$ cat src/rtl/vga_timing_pkg.sv
`default_nettype none
// ============================================================================
// Module      : vga_timing_pkg
// Description : Shared 640x480@60 VGA timing constants and a window helper.
//               The sprite/playfield logic imports these same bounds so that
//               every block agrees on where the visible area sits.
// Revision    : 1.0 - initial release
// ============================================================================
package vga_timing_pkg;

    localparam int CNT_W       = 10;   // width of hCount / vCount

    // Horizontal timing, in pixels. Line starts with the sync pulse.
    localparam int H_TOTAL     = 800;
    localparam int H_SYNC_END  = 96;   // sync low for 0..H_SYNC_END-1
    localparam int H_VIS_START = 144;  // first visible column
    localparam int H_VIS_END   = 784;  // one past the last visible column

    // Vertical timing, in lines. Frame starts with the sync pulse.
    localparam int V_TOTAL     = 525;
    localparam int V_SYNC_END  = 2;
    localparam int V_VIS_START = 35;
    localparam int V_VIS_END   = 515;

    // True when lo <= pos < hi_excl.
    function automatic logic in_window(
        input logic [CNT_W-1:0] pos,
        input int               lo,
        input int               hi_excl
    );
        return (int'(pos) >= lo) && (int'(pos) < hi_excl);
    endfunction

endpackage
`default_nettype wire

$ cat src/rtl/vga_timing_gen_pix_en_div.sv
`default_nettype none
// ============================================================================
// Module      : pix_en_div
// Description : Divides the system clock by CLK_DIV and produces a registered
//               one-clk pixel strobe, high while the divider sits at its last
//               count (i.e. the cycle before the pixel counters advance).
// Ports       : clk    - system clock
//               rst    - synchronous active-high reset
//               pix_en - one-clk pixel strobe (registered)
// Revision    : 1.0 - initial release
// ============================================================================
module pix_en_div #(
    parameter int CLK_DIV = 4
) (
    input  logic clk,
    input  logic rst,
    output logic pix_en
);
    import vga_timing_pkg::*;

    localparam int                 c_DIV_W   = (CLK_DIV > 1) ? $clog2(CLK_DIV) : 1;
    localparam logic [c_DIV_W-1:0] c_DIV_MAX = c_DIV_W'(CLK_DIV - 1);

    logic [c_DIV_W-1:0] r_div;
    logic [c_DIV_W-1:0] w_div_next;
    logic               r_pix_en;

    always_comb begin
        w_div_next = (r_div == c_DIV_MAX) ? '0 : r_div + c_DIV_W'(1);
    end

    // The strobe is registered from the next divider value so that it is
    // exactly (div == CLK_DIV-1) while still being a flop output.
    always_ff @(posedge clk) begin
        if (rst) begin
            r_div    <= '0;
            r_pix_en <= 1'b0;
        end else begin
            r_div    <= w_div_next;
            r_pix_en <= (w_div_next == c_DIV_MAX);
        end
    end

    assign pix_en = r_pix_en;

endmodule
`default_nettype wire

$ cat src/rtl/vga_timing_gen.sv
`default_nettype none
// ============================================================================
// Module      : vga_timing_gen
// Description : VGA raster timing generator. Produces pixel/line counters,
//               active-low syncs, the visible-area flag, line/frame ticks and
//               a free-running frame counter. Every output is a flop.
// Ports       : clk         - system clock (only clock used)
//               rst         - synchronous active-high reset
//               hCount      - current pixel column 0..H_TOTAL-1
//               vCount      - current line 0..V_TOTAL-1
//               hSync       - horizontal sync, active-low
//               vSync       - vertical sync, active-low
//               bright      - (hCount, vCount) inside the 640x480 window
//               pix_en      - one-clk strobe before the counters advance
//               line_tick   - one-clk pulse after each hCount wrap
//               frame_tick  - one-clk pulse after each frame wrap
//               frame_count - completed frames, modulo 2^16
// Revision    : 1.0 - initial release
// ============================================================================
module vga_timing_gen #(
    parameter int CLK_DIV = 4,
    parameter int H_TOTAL = vga_timing_pkg::H_TOTAL,
    parameter int V_TOTAL = vga_timing_pkg::V_TOTAL
) (
    input  logic        clk,
    input  logic        rst,
    output logic [9:0]  hCount,
    output logic [9:0]  vCount,
    output logic        hSync,
    output logic        vSync,
    output logic        bright,
    output logic        pix_en,
    output logic        line_tick,
    output logic        frame_tick,
    output logic [15:0] frame_count
);
    import vga_timing_pkg::*;

    localparam logic [9:0] c_H_MAX = 10'(H_TOTAL - 1);
    localparam logic [9:0] c_V_MAX = 10'(V_TOTAL - 1);

    logic        w_pix_en;
    logic        w_h_wrap;
    logic        w_v_wrap;
    logic [9:0]  w_h_next;
    logic [9:0]  w_v_next;

    logic [9:0]  r_h_count;
    logic [9:0]  r_v_count;
    logic        r_hsync;
    logic        r_vsync;
    logic        r_bright;
    logic        r_line_tick;
    logic        r_frame_tick;
    logic [15:0] r_frame_count;

    pix_en_div #(
        .CLK_DIV (CLK_DIV)
    ) u_pix_en_div (
        .clk    (clk),
        .rst    (rst),
        .pix_en (w_pix_en)
    );

    always_comb begin
        w_h_wrap = w_pix_en && (r_h_count == c_H_MAX);
        w_v_wrap = w_h_wrap && (r_v_count == c_V_MAX);

        w_h_next = r_h_count;
        if (w_pix_en) begin
            w_h_next = w_h_wrap ? 10'd0 : r_h_count + 10'd1;
        end

        w_v_next = r_v_count;
        if (w_h_wrap) begin
            w_v_next = w_v_wrap ? 10'd0 : r_v_count + 10'd1;
        end
    end

    // Syncs and bright are decoded from the next counts so they line up with
    // the counter values presented in the same cycle.
    always_ff @(posedge clk) begin
        if (rst) begin
            r_h_count     <= '0;
            r_v_count     <= '0;
            r_hsync       <= 1'b0;
            r_vsync       <= 1'b0;
            r_bright      <= 1'b0;
            r_line_tick   <= 1'b0;
            r_frame_tick  <= 1'b0;
            r_frame_count <= '0;
        end else begin
            r_h_count    <= w_h_next;
            r_v_count    <= w_v_next;
            r_hsync      <= !in_window(w_h_next, 0, H_SYNC_END);
            r_vsync      <= !in_window(w_v_next, 0, V_SYNC_END);
            r_bright     <= in_window(w_h_next, H_VIS_START, H_VIS_END) &&
                            in_window(w_v_next, V_VIS_START, V_VIS_END);
            r_line_tick  <= w_h_wrap;
            r_frame_tick <= w_v_wrap;
            if (w_v_wrap) begin
                r_frame_count <= r_frame_count + 16'd1;
            end
        end
    end

    assign hCount      = r_h_count;
    assign vCount      = r_v_count;
    assign hSync       = r_hsync;
    assign vSync       = r_vsync;
    assign bright      = r_bright;
    assign pix_en      = w_pix_en;
    assign line_tick   = r_line_tick;
    assign frame_tick  = r_frame_tick;
    assign frame_count = r_frame_count;

endmodule
`default_nettype wire

$ cat config.mk
export PLATFORM = asap7
export DESIGN_NAME = vga_timing_gen
export DESIGN_NICKNAME = d
export VERILOG_FILES = /design/src/rtl/vga_timing_pkg.sv /design/src/rtl/vga_timing_gen_pix_en_div.sv /design/src/rtl/vga_timing_gen.sv
export SDC_FILE = /design/constraint.sdc
export NUM_CORES = 1
export LEC_CHECK = 0
export BUFFER_PORTS_ARGS = -buffer_cell BUFx2_ASAP7_75t_R
export CAP_MARGIN = 10
export CORE_ASPECT_RATIO = 1.4
export CORE_MARGIN = 1
export CORE_UTILIZATION = 40
export CORNER = WC
export DETAILED_ROUTE_END_ITERATION = 7
export HOLD_SLACK_MARGIN = 15.0
export SLEW_MARGIN = 25
export SYNTH_ARGS = -nofsm -noshare
export SYNTH_HDL_FRONTEND = slang
export SYNTH_SLANG_ARGS = --single-unit
$ cat constraint.sdc
# times in ps, capacitances in fF
create_clock -name clk -period 735 [get_ports clk]
set_input_delay 147 -clock clk [delete_from_list [all_inputs] [get_ports clk]]
set_output_delay 147 -clock clk [all_outputs]
set_load 5 [all_outputs]
# After elaboration in Yosys (flattened, before gate mapping)
# Index checks and enable logic that the tools add are counted.
# op_classes
add_sub_neg,4
order_cmp,6
eq_ne,4
n_mux,5
n_reduce_logical,7
# op_table
cell,n
2-to-1 mux 10 bit,4
"adder 10 x 1 -> 10 bit, second input constant",2
"== test 10 bit, second input constant",2
"< comparator 10 bit, second input constant",2
"adder 16 x 1 -> 16 bit, second input constant",1
"greater-or-equal comparator 10 x 6 -> 1 bit, second input constant",1
"greater-or-equal comparator 10 x 8 -> 1 bit, second input constant",1
"< comparator 10 x 2 -> 1 bit, second input constant",1
"< comparator 10 x 7 -> 1 bit, second input constant",1
logical AND 1 bit,5
"== test 2 bit, second input constant",2
"adder 2 x 1 -> 2 bit, second input constant",1
logical NOT 1 bit,2
2-to-1 mux 2 bit,1
# word_totals
register_bits,44
in_bits,2
out_inout_bits,42
wordCells,36

# Longest topological paths before layout
# logic_depth
ltp_word,8
mapped_depth,9
mapped_depth_nobuf,6

# Hierarchy
# Synthesis repeated with hierarchy kept, for this count alone.
# unflattened
hier_cells,280
hier_area_um2,35.036
# modules_own_cells
mod,instances,cells_per_inst,area_per_inst_um2,seq_area_each_um2
vga_timing_gen,1,270,33.519,11.956
pix_en_div,1,10,1.516,0.875

# Worst setup path before layout
# OpenSTA, ideal clock, no wires.
# synth_timing
kind,register to register
start,"reg r_h_count[3], in the netlist hCount[3]"
end,"reg r_frame_count[14], in the netlist frame_count[14]"
setup_ps,29.1
t_arrival_ps,503.1
t_required_ps,705.9
path_slack_ps,202.8
stages_incl_launch_ff,9
path_buffers,2
period_less_slack_ps,532.2
cell_sequence,DFFHQNx1 > OR5x1 > BUFx6f > OR2x2 > BUFx6f > OR5x1 > OR5x1 > OAI21x1 > AND3x2
# synth_via
elab_chain_cells,3
# synth_rtl
item,line,rtl
from (decl),vga_timing_gen.sv:48,logic [9:0] r_h_count;
from (signal assigned),vga_timing_gen.sv:93,r_h_count <= w_h_next;
== test 10 bit,vga_timing_gen.sv:66,w_h_wrap = w_pix_en && (r_h_count == c_H_MAX);
logical AND 1 bit,vga_timing_gen.sv:66,
logical AND 1 bit,vga_timing_gen.sv:67,w_v_wrap = w_h_wrap && (r_v_count == c_V_MAX);
to (signal assigned),vga_timing_gen.sv:102,r_frame_count <= r_frame_count + 16'd1;
to (decl),vga_timing_gen.sv:55,logic [15:0] r_frame_count;
# No other way between the ends.
# A chain may end at the register's enable or synchronous reset.

# Worst setup path after layout
# layout_timing
start,"reg r_h_count[3], in the netlist hCount[3]"
end,"reg r_bright, in the netlist bright"
# layout_via
elab_chain_cells,8
elab_cells_between_ends,15
classes_between,1 x add/sub; 4 x order compare; 1 x eq/ne; 4 x mux; 5 x reduce/logical
# layout_rtl
item,line,rtl
branches (longest 7 deep; another with adder 10 x 1 -> 10 bit),--,
logical AND 1 bit *,vga_timing_gen.sv:97,"r_bright <= in_window(w_h_next, H_VIS_START, H_VIS_END) &&"
to (signal assigned),vga_timing_gen.sv:97,
to (decl),vga_timing_gen.sv:52,logic r_bright;
# Mark *: on every way between the ends.

==> run metrics <==
global-route wire length before repair=about 980 µm; global route total overflow=0; final-report max-slew violation count=0; routability cong.=0.517; Clock Latency Late Sink=~84 ps; Max-Cap Viols=0; total wire length=597 µm; PostCTS Resize Cnt=0; CTS Buf Count=5; Worst Reg-to-Reg Cells=7; Vias/cell=roughly 5.9; H-tree depth=2; peak supply drop=around 0.00090 V; synth-to-layout area growth=14.2%; Leak Pwr=between 500 and 600 nW; skew final=5.95 ps; area taken by multi-input logic gates=around 18 µm²; hold slack=between 90 and 100 ps; Mapped Cells=about 270; die area=between 100 and 150 µm²; cts hold-fix bufs=0; vias in the first global route=around 2,300; Simple-Gate Fraction of Synth Area=about a third; CTS tree=done; unrepaired setup endpoints after global routing=no; YS warnings=1; Final Hold Viols=0; critical path startpoint category=flip-flop; status=complete, no violations; Power, Total=0.0909 mW; mapped cell area=between 30 and 40 µm²; Seq cells post-synth=44; register area=between 10 and 15 µm²; largest family of logic cells by synthesized area=simple AND/OR/NAND/NOR gates; Die Wd=9.84 µm; number of placement rows=40; wire per inst=1.53 µm; antenna-violating nets left=0; FFs w/ async S/R, synth=0%; worst relative slew slack=about two fifths; Crit Path Class=flip-flop to flip-flop; r2r setup slk=~150 ps; Seq/Total Area, Yosys=approximately 37%; I/O Buffers=43; Initial Util=41.0%; Synthesized Nets=approximately 280; HPWL Detailed=around 460 µm; reg-to-reg startpoint=hCount[3]; largest net degree at the start of global routing=38; PD cells=2310 mW/mm²; post-synthesis compound-gate area fraction=a little over an eighth; Final setup viols=0; Clock transition at path regs=41 ps; Post-Route Setup TNS=0 ps; # DRC=0; xor/xnor share of the synthesized area=approximately 7.5%; CP Max Fanout=14; drt pass-1 iters=2; RR Endpoint=bright; clock sinks=44; cell count of the worst hold path=2; synthesized-area fraction occupied by adder cells=0%; minimum clock period after layout=~600 ps; CP Capture Type=flip-flop; fillcell total=around 490; pin slew with the least headroom to its limit=between 150 and 200 ps; die height=about 13 µm; via count=roughly 2,300; Netlist cell types=34; # diodes=0; max frequency=~1700 MHz; Final nets=311; HP Start=u_pix_en_div.r_div[1]; ratio of cells with drive above 1 in the final layout=between 30% and 40%; # Post-CTS Setup Buffers=0; All-Layer GR Usage=approximately 5.9%; final instance area=between 30 and 40 µm²; Worst Path Required=~800 ps; Core Area=approximately 84 µm²; Clock Tree Buf Depth=2; crit path DAT=654 ps; Tcrit/Tclk final=about four fifths; Placed Instance Area=slightly below 40 µm²; hold crit path type=flip-flop to flip-flop; synthesized area per cell=approximately 0.13 µm²; Main synth FF type=DFFHQNx1; DRT iter0 DRCs=27; I/O pin cnt=44; root buf cell=BUFx4; Worst Hold End=u_pix_en_div.pix_en
cells by family (layout without fill, tap and decap cells):
family | after synthesis | after routing
AO/OA/AOI/OAI | 38 | 38
XOR/XNOR | 16 | 16
buffers and inverters | 63 | 99
flip-flops | 44 | 44
AND/OR/NAND/NOR | 113 | 113
metrics by stage:
step                setup slack (ps)  instances  utilization (%)
detailed placement               151        382             45.9
global placement                 157        382             45.9
global route                     126        390             46.8
floorplan                        203        274                -
finish                           146        390             46.8
CTS                              145        390             46.8
report_power, final:
part | switching, mW | total [mW] | internal [mW]
combinational | 0.00155 | 0.00295 | 0.000979
sequential | 0.000330 | 0.0563 | 0.0559
clock | 0.0189 | 0.0316 | 0.0127
total | 0.0207 | 0.0909 | 0.0696
placed cells by master (no fill, tap or decap), types with 4 or more instances in the layout:
cell / n
NAND2x1: 13
OR5x1: 13
XNOR2x2: 12
AOI21x1: 4
AND2x2: 19
OR4x1: 10
AO21x1: 10
OAI21x1: 9
OA21x2: 4
NOR2x1: 6
DFFHQNx1: 44
INVx1: 44
OR3x1: 18
BUFx2: 45
BUFx4: 5
AND3x1: 17
OR2x2: 8
layer usage:
layer / wire length (µm) / global-route usage, % / share of wire [%]
M2: 220 / 10.9 / 37
M3: 309 / 13.1 / 52
M4: 41 / 2.49 / 6.9
M5: 26 / 2.42 / 4.4
M6: 0 / 0 / 0
M7: 0 / 0 / 0
cells in the mapped netlist (4+ instances only):
library cell | number | area, µm²
OAI21x1 | 9 | 1.05
BUFx2 | 12 | 0.875
AND3x1 | 17 | 1.49
NOR2x1 | 6 | 0.525
AO21x1 | 10 | 0.875
OR2x2 | 8 | 0.700
NAND2x1 | 13 | 1.14
INVx1 | 45 | 1.97
BUFx6f | 4 | 0.583
XNOR2x2 | 12 | 1.92
OR4x1 | 10 | 1.02
DFFHQNx1 | 44 | 12.8
OR3x1 | 18 | 1.57
OR5x1 | 13 | 1.52
OA21x2 | 4 | 0.408
AND2x2 | 19 | 1.66
AOI21x1 | 4 | 0.467
sequential cells by signal, summed over array words and instances (netlist names):
register / count
u_pix_en_div.pix_en: 1
u_pix_en_div.r_div: 2
hCount: 10
frame_tick: 1
bright: 1
frame_count: 16
vSync: 1
vCount: 10
hSync: 1
line_tick: 1
worst max path at each step:
| stage | cells past startpoint | to | slack (ps) | from |
|---|---|---|---|---|
| after floorplan | 8 | frame_count[14] | 203 | hCount[3] |
| after global placement | 7 | bright | 157 | hCount[3] |
| after detailed placement | 7 | bright | 151 | hCount[3] |
| after CTS | 7 | bright | 145 | hCount[3] |
| after global routing | 7 | bright | 126 | hCount[3] |
| final | 7 | bright | 146 | hCount[3] |
final cells by class:
cell class | count | area share (%)
well taps | 80 | 5.93
multi-input cells | 167 | 45.9
inverters | 46 | 5.19
clock buffers | 6 | 1.59
repair buffers | 45 | 8.34
flip-flops and latches | 44 | 32.6
clock inverters | 2 | 0.445
critical path, stage by stage (launching register included):
cell	delay (ps)
DFFHQNx1	99
OR5x1	114
OR2x2	78
BUFx2	73
OR4x1	65
XNOR2x2	55
AND4x1	50
OA221x2	33
No activity file was read; power rests on OpenSTA's default activity.
